==> src/rtl/gf16_horner_eval.sv <==
// Streaming GF(2^4) Horner polynomial evaluator (field poly x^4+x+1), one coefficient per cycle.
// Optional root-detect output res_zero is enabled by defining GF_HORNER_ZERO_FLAG_EN.
module gf16_horner_eval #(
  parameter int unsigned CNT_W = 8
) (
  input  logic             clk,
  input  logic             rst,
  input  logic             start,
  input  logic [3:0]       x_in,
  input  logic             coef_valid,
  output logic             coef_ready,
  input  logic [3:0]       coef_data,
  input  logic             coef_last,
  output logic             res_valid,
  input  logic             res_ready,
  output logic [3:0]       res_data,
  output logic [CNT_W-1:0] res_count,
`ifdef GF_HORNER_ZERO_FLAG_EN
  output logic             res_zero,
`endif
  output logic             busy
);

  localparam int unsigned SYM_W  = 4;
  localparam int unsigned PROD_W = 2 * SYM_W - 1;

  typedef enum logic [1:0] {
    IDLE  = 2'd0,
    ACCUM = 2'd1,
    DONE  = 2'd2
  } state_e;

  state_e             state_q;
  logic [SYM_W-1:0]   acc_q;
  logic [SYM_W-1:0]   x_q;
  logic [CNT_W-1:0]   cnt_q;
  logic               coef_ready_q;
  logic               res_valid_q;
  logic [SYM_W-1:0]   res_data_q;
  logic [CNT_W-1:0]   res_count_q;
  logic               busy_q;
  logic               res_zero_q;

  logic               accept_c;
  logic [SYM_W-1:0]   acc_d;
  logic [CNT_W-1:0]   cnt_d;

  // Mastrovito-style multiply: carry-less product folded with x^4=x+1, x^5=x^2+x, x^6=x^3+x^2
  function automatic logic [SYM_W-1:0] gf_mul(input logic [SYM_W-1:0] a,
                                              input logic [SYM_W-1:0] b);
    logic [PROD_W-1:0] p;
    logic [SYM_W-1:0]  r;
    p = '0;
    for (int i = 0; i < int'(SYM_W); i++) begin
      if (b[i]) p = p ^ (PROD_W'(a) << i);
    end
    r[0] = p[0] ^ p[4];
    r[1] = p[1] ^ p[4] ^ p[5];
    r[2] = p[2] ^ p[5] ^ p[6];
    r[3] = p[3] ^ p[6];
    return r;
  endfunction

  // coef_ready_q is only ever set while in ACCUM
  assign accept_c = coef_valid & coef_ready_q;
  assign acc_d    = gf_mul(acc_q, x_q) ^ coef_data;
  assign cnt_d    = (cnt_q == '1) ? cnt_q : cnt_q + CNT_W'(1);

  always_ff @(posedge clk) begin
    if (rst) begin
      state_q      <= IDLE;
      acc_q        <= '0;
      x_q          <= '0;
      cnt_q        <= '0;
      coef_ready_q <= 1'b0;
      res_valid_q  <= 1'b0;
      res_data_q   <= '0;
      res_count_q  <= '0;
      busy_q       <= 1'b0;
      res_zero_q   <= 1'b0;
    end else begin
      case (state_q)
        IDLE: begin
          if (start) begin
            x_q          <= x_in;
            acc_q        <= '0;
            cnt_q        <= '0;
            coef_ready_q <= 1'b1;
            busy_q       <= 1'b1;
            state_q      <= ACCUM;
          end
        end
        ACCUM: begin
          if (accept_c) begin
            acc_q <= acc_d;
            cnt_q <= cnt_d;
            if (coef_last) begin
              coef_ready_q <= 1'b0;
              res_valid_q  <= 1'b1;
              res_data_q   <= acc_d;
              res_count_q  <= cnt_d;
              res_zero_q   <= (acc_d == '0);
              state_q      <= DONE;
            end
          end
        end
        DONE: begin
          // result held until the downstream handshake; start is not looked at here
          if (res_ready) begin
            res_valid_q <= 1'b0;
            res_zero_q  <= 1'b0;
            busy_q      <= 1'b0;
            state_q     <= IDLE;
          end
        end
        default: begin
          state_q      <= IDLE;
          coef_ready_q <= 1'b0;
          res_valid_q  <= 1'b0;
          busy_q       <= 1'b0;
        end
      endcase
    end
  end

  assign coef_ready = coef_ready_q;
  assign res_valid  = res_valid_q;
  assign res_data   = res_data_q;
  assign res_count  = res_count_q;
  assign busy       = busy_q;

`ifdef GF_HORNER_ZERO_FLAG_EN
  assign res_zero = res_zero_q;
`else
  logic unused_zero_c;
  assign unused_zero_c = res_zero_q;
`endif

endmodule

==> config.mk <==
export PLATFORM = asap7
export DESIGN_NAME = gf16_horner_eval
export DESIGN_NICKNAME = d
export VERILOG_FILES = /design/src/rtl/gf16_horner_eval.sv
export SDC_FILE = /design/constraint.sdc
export NUM_CORES = 1
export LEC_CHECK = 0
export BUFFER_PORTS_ARGS = -buffer_cell BUFx2_ASAP7_75t_R
export CAP_MARGIN = 25
export CORE_ASPECT_RATIO = 0.7
export CORE_UTILIZATION = 50
export CORNER = WC
export DETAILED_ROUTE_END_ITERATION = 16
export PLACE_DENSITY = 0.77
export SLEW_MARGIN = 20
export SYNTH_ARGS = -nofsm -noshare
export SYNTH_HDL_FRONTEND = slang
export SYNTH_SLANG_ARGS = --single-unit
==> constraint.sdc <==
# times in ps, capacitances in fF
create_clock -name clk -period 450 [get_ports clk]
set_input_delay 0 -clock clk [delete_from_list [all_inputs] [get_ports clk]]
set_output_delay 0 -clock clk [all_outputs]
set_load 5 [all_outputs]
==> run_results.csv, run 1 <==
group,metric,value,unit
pwr,overall_power,136,µW
worst_setup_path,worstPathArrival,470,ps
cts,cts-buffers-inserted,5,
worst_setup_path,setup.worst_path.class,"register to register",
detailed_routing,postRouteWirelength,505,µm
cts,clock-root-buffer,"BUFx2",
detailed_routing,detail_route.wirelength.m2,237,µm
sta,rsz0062_at_grt,"no",
floorplanning,fp.dieH,8.41,µm
detailed_routing,drtPass1Iterations,3,
detailed_routing,dr_wl_m4,53,µm
detailed_routing,routed_wire_length_per_instance,1.61,µm
finish,fraction_of_final_layout_cells_with_drive_strength_greater_than_1,38.2,%
floorplanning,core.rowCount,23,
sta,layout_worst_path_cycle_share,92.6,%
finish,utilization,57.7,%
logic_synthesis,syn_area_cell,0.124,µm²
cts,cts_htree_levels,2,
detailed_routing,remaining_drc_errors,0,
pwr,vdd_ir_drop_max,1900,µV
finish,synthToLayoutAreaGrowth,11.4,%
placement,place_inst,292,
cts,hold_buf_count_cts,12,
worst_setup_path,critical_path_cell_list,"INVx1 -> AND3x2 -> AND2x4 -> NAND2x1 -> OR3x1 -> AND3x1",
placement,routabilityCongestion,0.531,
grt,gr-usage-all-layers,7.02,%
sta,final_critical_period,417,ps
sta,finalSetupTns,0,ps
logic_synthesis,post_synthesis_cell_area,29.3,µm²
sta,final_hold_viol_count,0,
sta,slew_viol_final,0,
grt,grt_remaining_overflow,0,
sta,finClkSkew,7.51,ps
cts,tritoncts,"done",
floorplanning,io_pins,29,
outcome,outcome,"complete, no violations",
logic_synthesis,synth-warning-count,1,
placement,dp_hpwl,368,µm
cts,cts_sinks,33,
worst_setup_path,cp.required,503,ps
cts,clk_pin_slew_worst_paths,49,ps
job,cap_viol_max_count,0,
worst_setup_path,critPathMaxFanout,13,
floorplanning,die_width,11.2,µm
worst_setup_path,cell_family_contributing_the_most_delay_on_the_critical_path,"simple AND/OR/NAND/NOR gates",
pwr,power_per_cell_area,4160,mW/mm²
detailed_routing,vias,1990,
worst_setup_path,crit_path_max_incr_delay,105,ps
sta,fin_worst_hold_slack,4.03,ps
worst_setup_path,timing.critical_path.to_type,"register",
worst_setup_path,critical_path_buf_inv_count,1,
sta,slew_headroom,52.5,%
floorplanning,coreArea,56.7,µm²
placement,numPortBuffers,28,
pwr,leakage,428,nW
detailed_routing,post_drt_via_cell_ratio,6.36,
worst_hold_path,worst_hold_path_type,"input pin to register",
sta,finalSetupViolations,0,
finish,antenna_cells,0,
sta,achievable-frequency,2400,MHz
detailed_routing,m3_length,207,µm
logic_synthesis,share_of_the_yosys_chip_area_belonging_to_registers,32.8,%
finish,finalNetCount,280,
sta,actual_transition_at_the_worst_max_transition_pin,152,ps
detailed_routing,dr.first_iter.drc_count,40,
cts,clockBufferDepth,2,
logic_synthesis,synth_cells,236,
grt,wire_length_of_the_first_global_routing_pass,840,µm
logic_synthesis,synth_fp_nets,250,
floorplanning,design.die.area,93.7,µm²
logic_synthesis,netlist-cell-type-count,30,
floorplanning,floorplan.initialDensity,51.7,%
grt,via_count_of_the_first_global_routing_pass,1857,
cts,clk-insertion-delay-late,76,ps
worst_setup_path,critPathLaunchType,"register",
cts,post_cts_resized,0,
logic_synthesis,synth_seq_cells,33,
detailed_routing,antenna_left,0,
worst_setup_path,critPathSlowestCell,"DFFHQNx1",
finish,layout.cells.non_filler,313,
grt,maximum_number_of_pins_on_one_net_before_global_route_repair,20,
cts,post-cts-setup-buffer-count,0,
[cell usage after synthesis]
cell / n / area (µm²)
AND2x2: 3 / 0.262
AND2x4: 1 / 0.146
AND3x1: 8 / 0.700
AND3x2: 1 / 0.102
AND4x1: 2 / 0.204
AO21x1: 18 / 1.57
AO22x2: 1 / 0.146
AOI211x1: 2 / 0.350
AOI21x1: 9 / 1.05
BUFx2: 16 / 1.17
BUFx3: 3 / 0.262
BUFx6f: 6 / 0.875
DFFHQNx1: 33 / 9.62
INVx1: 24 / 1.05
INVx2: 3 / 0.175
NAND2x1: 17 / 1.49
NOR2x1: 16 / 1.40
NOR2x2: 2 / 0.292
OA211x2: 15 / 1.75
OA21x2: 5 / 0.510
OAI21x1: 4 / 0.467
OAI22x1: 1 / 0.146
OR2x2: 4 / 0.350
OR3x1: 18 / 1.57
OR3x2: 1 / 0.102
OR4x1: 3 / 0.306
OR4x2: 1 / 0.117
OR5x1: 1 / 0.117
XNOR2x1: 9 / 1.57
XNOR2x2: 9 / 1.44
[registers in the layout (all words and copies together) (netlist names), 2 cells and up]
name	cells
res_data	4
state_q	2
x_q	4
acc_q	4
res_count	8
cnt_q	8
[cell families after synthesis]
| kind of cell | synth area share [%] |
|---|---|
| buffers and inverters | 12.0 |
| flip-flops | 32.8 |
| XOR/XNOR | 10.3 |
| AND/OR/NAND/NOR | 24.4 |
| AO/OA/AOI/OAI | 20.4 |
[cells in the final DEF (no fill, tap or decap), types with 2 or more instances in the layout]
| cell | netlist | routed |
|---|---|---|
| AND2x2 | 3 | 3 |
| AND3x1 | 8 | 8 |
| AND4x1 | 2 | 2 |
| AO21x1 | 18 | 18 |
| AOI211x1 | 2 | 2 |
| AOI21x1 | 9 | 9 |
| BUFx2 | 16 | 52 |
| BUFx4f | 0 | 2 |
| DFFHQNx1 | 33 | 33 |
| INVx1 | 24 | 24 |
| INVx2 | 3 | 3 |
| NAND2x1 | 17 | 17 |
| NOR2x1 | 16 | 16 |
| NOR2x2 | 2 | 2 |
| OA211x2 | 15 | 15 |
| OA21x2 | 5 | 5 |
| OAI21x1 | 4 | 4 |
| OR2x2 | 4 | 4 |
| OR3x1 | 18 | 18 |
| OR4x1 | 3 | 3 |
| XNOR2x1 | 9 | 9 |
| XNOR2x2 | 9 | 9 |
[worst min-delay path: cells and delay by family]
kind                   cells  cell delay [ps]
AOI/OAI and AO/OA          1               40
buffers and inverters      1               41
and+or+nand+nor            1               22
[routing by layer]
metal | global-route usage [%] | vias up | share of wire, %
M4 | 3.02 | 11 | 10
M5 | 1.45 | 0 | 1.4
M3 | 11.9 | 108 | 41
M6 | 0 | 0 | 0
M1 | - | 818 | -
M7 | 0 | - | 0
M2 | 18.0 | 1053 | 47
[final timing paths]
kind | startpoint | end | slack [ps] | cells after the start
max | state_q[0] | res_count[0] | 33 | 6
min | coef_last | res_count[1] | 4 | 3
max reg2reg | state_q[0] | res_count[0] | 33 | 6
min reg2reg | res_valid | res_valid | 87 | 1
[metrics by stage]
stage,worst slack (ps),area [µm²]
3_3_place_gp,55.7,30.9
3_5_place_dp,47.6,30.9
4_1_cts,40.7,32.6
2_1_floorplan,45.3,29.3
6_report,33.3,32.7
5_1_grt,16.4,32.7
[area by class of cell]
| class | instances | area, µm² |
|---|---|---|
| repair buffers | 48 | 3.51 |
| multi-input cells | 151 | 16.2 |
| fillers | 307 | 24.0 |
| flip-flops and latches | 33 | 9.62 |
| inverters | 27 | 1.22 |
| clock buffers | 8 | 0.802 |
| well taps | 46 | 1.34 |
[power breakdown]
part           internal [mW]  switching [mW]
sequential            0.0702         0.00229
combinational        0.00861         0.00971
clock                 0.0224          0.0224
total                  0.101          0.0344
(Power assumes the default switching activity.)
==> run 2, diff against run 1 <==
--- a/config.mk
+++ b/config.mk
@@ -14,2 +14,3 @@
 export PLACE_DENSITY = 0.77
+export RECOVER_POWER = 50
 export SLEW_MARGIN = 20
--- a/constraint.sdc
+++ b/constraint.sdc
@@ -4,2 +4,2 @@
 set_output_delay 0 -clock clk [all_outputs]
-set_load 5 [all_outputs]
+set_load 2 [all_outputs]
==> run_results.csv, run 2 (synthesis results as in run 1) <==
group,metric,value,unit
cts,cts_sinks,33,
grt,wire_length_of_the_first_global_routing_pass,840,µm
placement,detailedPlace.worstSlack,47.6,ps
placement,place_inst,292,
grt,gr-usage-all-layers,7.02,%
finish,antenna_cells,0,
cts,post-cts-setup-buffer-count,0,
floorplanning,io_pins,29,
floorplanning,floorplan.initialDensity,51.7,%
floorplanning,fp.dieH,8.41,µm
sta,finalSetupViolations,0,
detailed_routing,highest_layer,"M5",
sta,final_critical_period,417,ps
cts,clk_pin_slew_worst_paths,49,ps
detailed_routing,postRouteWirelength,505,µm
pwr,internal_power_of_the_cells,101,µW
detailed_routing,m3_length,207,µm
detailed_routing,antenna_left,0,
cts,clockBufferDepth,2,
cts,cts-buffers-inserted,5,
floorplanning,design.die.area,93.7,µm²
sta,final_hold_viol_count,0,
placement,numPortBuffers,28,
sta,finalWorstSetupSlack,33.3,ps
detailed_routing,drtPass1Iterations,3,
worst_setup_path,critPathMaxFanout,13,
pwr,netSwitchingFraction,24.8,%
job,cap_viol_max_count,0,
sta,finalSetupTns,0,ps
worst_setup_path,critPathLaunchType,"register",
detailed_routing,vias,1990,
cts,tritoncts,"done",
detailed_routing,post_drt_via_cell_ratio,6.36,
worst_hold_path,worst_hold_path_type,"input pin to register",
finish,most_frequent_cells_in_the_layout,"BUFx2, DFFHQNx1, INVx1",
finish,finalNetCount,280,
pwr,seq_power_share,53.7,%
outcome,outcome,"complete, no violations",
cts,hold_buf_count_cts,12,
sta,slew_headroom,52.5,%
finish,synthToLayoutAreaGrowth,11.4,%
detailed_routing,detail_route.wirelength.m2,237,µm
grt,via_count_of_the_first_global_routing_pass,1857,
grt,maximum_number_of_pins_on_one_net_before_global_route_repair,20,
detailed_routing,dr_wl_m4,53,µm
pwr,power_per_cell_area,4140,mW/mm²
sta,slew_viol_final,0,
finish,layout.cells.non_filler,313,
pwr,clockPowerShare,33.2,%
worst_setup_path,cp.required,503,ps
detailed_routing,dr.first_iter.drc_count,40,
cts,cts_htree_levels,2,
worst_setup_path,setup.worst_path.class,"register to register",
worst_setup_path,timing.critical_path.to_type,"register",
grt,grt_remaining_overflow,0,
floorplanning,die_width,11.2,µm
sta,achievable-frequency,2400,MHz
pwr,vdd_ir_drop_max,1890,µV
pwr,netsw,33.5,µW
pwr,leakage,427,nW
sta,rsz0062_at_grt,"no",
placement,routabilityCongestion,0.531,
cts,post_cts_resized,0,
cts,clk-insertion-delay-late,76,ps
detailed_routing,remaining_drc_errors,0,
floorplanning,core.rowCount,23,
pwr,share_comb_of_total_power,13.1,%
finish,layout.cells.most_common,"BUFx2",
worst_setup_path,worstPathArrival,470,ps
sta,layout_worst_path_cycle_share,92.6,%
finish,fraction_of_final_layout_cells_with_drive_strength_greater_than_1,37.8,%
sta,finClkSkew,7.51,ps
detailed_routing,routed_wire_length_per_instance,1.61,µm
floorplanning,coreArea,56.7,µm²
finish,fillers,306,
sta,actual_transition_at_the_worst_max_transition_pin,152,ps
placement,dp_hpwl,368,µm
cts,clock-root-buffer,"BUFx2",
## run 2: cell types whose count changed in the layout (fill, tap and decap cells not counted)
cell,before,now
INVx1,24,25
INVx2,3,2
## run 2: stage by stage
stage	util, %	hold WS (ps)	cell area (µm²)	power, mW
6_report	57.6	4.03	32.7	0.135
5_1_grt	57.6	1.14	32.7	0.139
4_1_cts	57.5	0.564	32.6	0.135
3_5_place_dp	54.6	48.1	30.9	0.0917
3_3_place_gp	54.6	47.6	30.9	0.0916
2_1_floorplan	-	17.9	29.3	0.0897
## run 2: final timing paths
| kind | from | to | slack [ps] | depth (start not counted) |
|---|---|---|---|---|
| max | state_q[0] | res_count[0] | 33 | 6 |
| min reg2reg | res_valid | res_valid | 87 | 1 |
| max reg2reg | state_q[0] | res_count[0] | 33 | 6 |
| min | coef_last | res_count[1] | 4 | 3 |
## run 2: area by class of cell
class,instances,area [µm²],share of cell area (%)
repair buffers,48,3.51,10.8
clock buffers,8,0.802,2.46
flip-flops and latches,33,9.62,29.5
multi-input cells,151,16.2,49.5
well taps,46,1.34,4.11
inverters,27,1.21,3.71
## run 2: worst max-delay path, stage by stage (launching register included)
cell      delay [ps]
DFFHQNx1         105
INVx1             38
AND3x2            45
AND2x4            42
NAND2x1           79
OR3x1             48
AND3x1            36
## run 2: power by group through the flow
| stage | Clock (mW) | Combinational (mW) | Sequential, mW |
|---|---|---|---|
| finish | 0.0448 | 0.0177 | 0.0726 |
| global route | 0.0473 | 0.0185 | 0.0727 |
| CTS | 0.0451 | 0.0176 | 0.0726 |
| detailed placement | 0 | 0.0162 | 0.0755 |
| global placement | 0 | 0.0162 | 0.0755 |
| floorplan | 0 | 0.0150 | 0.0746 |
## run 2: layer usage
metal  track usage (%)  vias to the layer above
M7                   0                        -
M6                   0                        0
M5                1.45                        0
M4                3.02                       11
M3                11.9                      108
M2                18.0                     1053
M1                   -                      818
==> run 3, diff against run 2 <==
Settings changed: CORE_UTILIZATION 50 to 55, PLACE_DENSITY 0.77 to 0.83, RECOVER_POWER 50 to default.
==> run_results.csv, run 3 (synthesis results as in run 1) <==
group,metric,value,unit
outcome,outcome,"complete, no violations",
floorplanning,io_pins,29,
finish,layout.cells.most_common,"BUFx2",
finish,fillers,277,
job,cap_viol_max_count,0,
cts,clock-root-buffer,"BUFx2",
sta,slew_viol_final,0,
grt,via_count_of_the_first_global_routing_pass,1882,
finish,fin_area,32.4,µm²
cts,clk-insertion-delay-late,79,ps
pwr,overall_power,128,µW
detailed_routing,postRouteWirelength,502,µm
finish,finalNetCount,280,
worst_setup_path,critPathMaxFanout,22,
sta,finClkSkew,8.66,ps
detailed_routing,antenna_left,0,
finish,fraction_of_final_layout_cells_with_drive_strength_greater_than_1,38.2,%
cts,cts_sinks,33,
floorplanning,design.die.area,87.0,µm²
sta,finalSetupTns,0,ps
pwr,vdd_ir_drop_max,1600,µV
sta,fin_worst_hold_slack,2.56,ps
detailed_routing,remaining_drc_errors,0,
cts,cts-buffers-inserted,5,
placement,numPortBuffers,28,
sta,slew_headroom,49.4,%
worst_setup_path,r2r.worst_path.cells,7,
worst_hold_path,hold_path_depth,4,
finish,multiInputGateArea,16.2,µm²
placement,routabilityCongestion,0.525,
cts,clockBufferDepth,2,
worst_setup_path,critPathLaunchType,"register",
grt,wire_length_of_the_first_global_routing_pass,823,µm
grt,maximum_number_of_pins_on_one_net_before_global_route_repair,23,
sta,finalSetupViolations,0,
cts,cts_htree_levels,2,
placement,place_inst,288,
finish,synthToLayoutAreaGrowth,10.6,%
pwr,leakage,424,nW
pwr,power_per_cell_area,3950,mW/mm²
finish,most_frequent_cells_in_the_layout,"BUFx2, DFFHQNx1, INVx1",
finish,antenna_cells,0,
sta,finalWorstSetupSlack,19.8,ps
placement,detailedPlace.worstSlack,47.3,ps
worst_setup_path,cp.required,511,ps
floorplanning,coreArea,51.6,µm²
worst_hold_path,worst_hold_path_type,"input pin to register",
detailed_routing,drtPass1Iterations,2,
detailed_routing,routed_wire_length_per_instance,1.61,µm
grt,gr-usage-all-layers,7.43,%
cts,post-cts-setup-buffer-count,0,
sta,achievable-frequency,2320,MHz
worst_setup_path,setup.worst_path.class,"register to register",
finish,utilization,62.8,%
floorplanning,fp.dieH,8.11,µm
sta,layout_worst_path_cycle_share,95.6,%
cts,post_cts_resized,0,
sta,final_hold_viol_count,0,
cts,tritoncts,"done",
placement,dpl_cell_area,30.7,µm²
floorplanning,floorplan.initialDensity,56.8,%
sta,rsz0062_at_grt,"no",
worst_setup_path,worstPathArrival,491,ps
detailed_routing,vias,2034,
cts,clk_pin_slew_worst_paths,52,ps
grt,grt_remaining_overflow,0,
floorplanning,die_width,10.7,µm
finish,layout.cells.non_filler,311,
placement,dp_hpwl,365,µm
worst_setup_path,timing.critical_path.to_type,"register",
sta,final_critical_period,430,ps
finish,area_of_all_sequential_standard_cells,9.62,µm²
floorplanning,core.rowCount,22,
sta,actual_transition_at_the_worst_max_transition_pin,162,ps
detailed_routing,dr.first_iter.drc_count,77,
detailed_routing,post_drt_via_cell_ratio,6.54,
run 3: changes by cell type in the layout (fill, tap and decap cells not counted):
cell    delta
BUFx10     -1
BUFx2      +1
BUFx4f     -1
INVx1      -1
INVx2      +1
INVx3      +1
run 3: worst max-delay path, cell delays in order, from the launching register on:
cell	delay, ps
DFFHQNx1	103
INVx1	42
AND3x2	63
AND2x4	39
BUFx3	59
AO21x1	43
AND3x1	36
BUFx2	27
run 3: worst paths after layout:
path	slack, ps	from	to
worst max-delay path	20	state_q[0]	res_count[6]
worst min register to register	88	res_valid	res_valid
worst max register to register	20	state_q[0]	res_count[6]
worst min-delay path	3	coef_valid	res_valid
run 3: per-layer routing:
layer  track usage, %  routed length [µm]  up-vias
M5               1.81                  10        0
M7                  0                   0        -
M1                  -                   -      820
M3               12.4                 217      120
M2               18.9                 212     1081
M6                  0                   0        0
M4               3.66                  62       13
run 3: final cells by class:
type | count | share of cell area, %
clock buffers | 7 | 1.71
clock inverters | 1 | 0.225
inverters | 27 | 3.78
multi-input cells | 151 | 49.8
flip-flops and latches | 33 | 29.7
well taps | 44 | 3.96
repair buffers | 48 | 10.8
run 3: timing repair:
action / 4_1_cts / 5_1_grt
hold buffers: 14 / 1
endpoints found under the hold margin: 15 / 1
endpoints found under the setup margin: 0 / 0
run 3: where the power goes:
group / internal [mW] / leakage (nW) / switching [mW]
sequential: 0.0702 / 85.4 / 0.00219
clock: 0.0144 / 8.60 / 0.0236
combinational: 0.00863 / 330 / 0.00883
total: 0.0933 / 424 / 0.0346
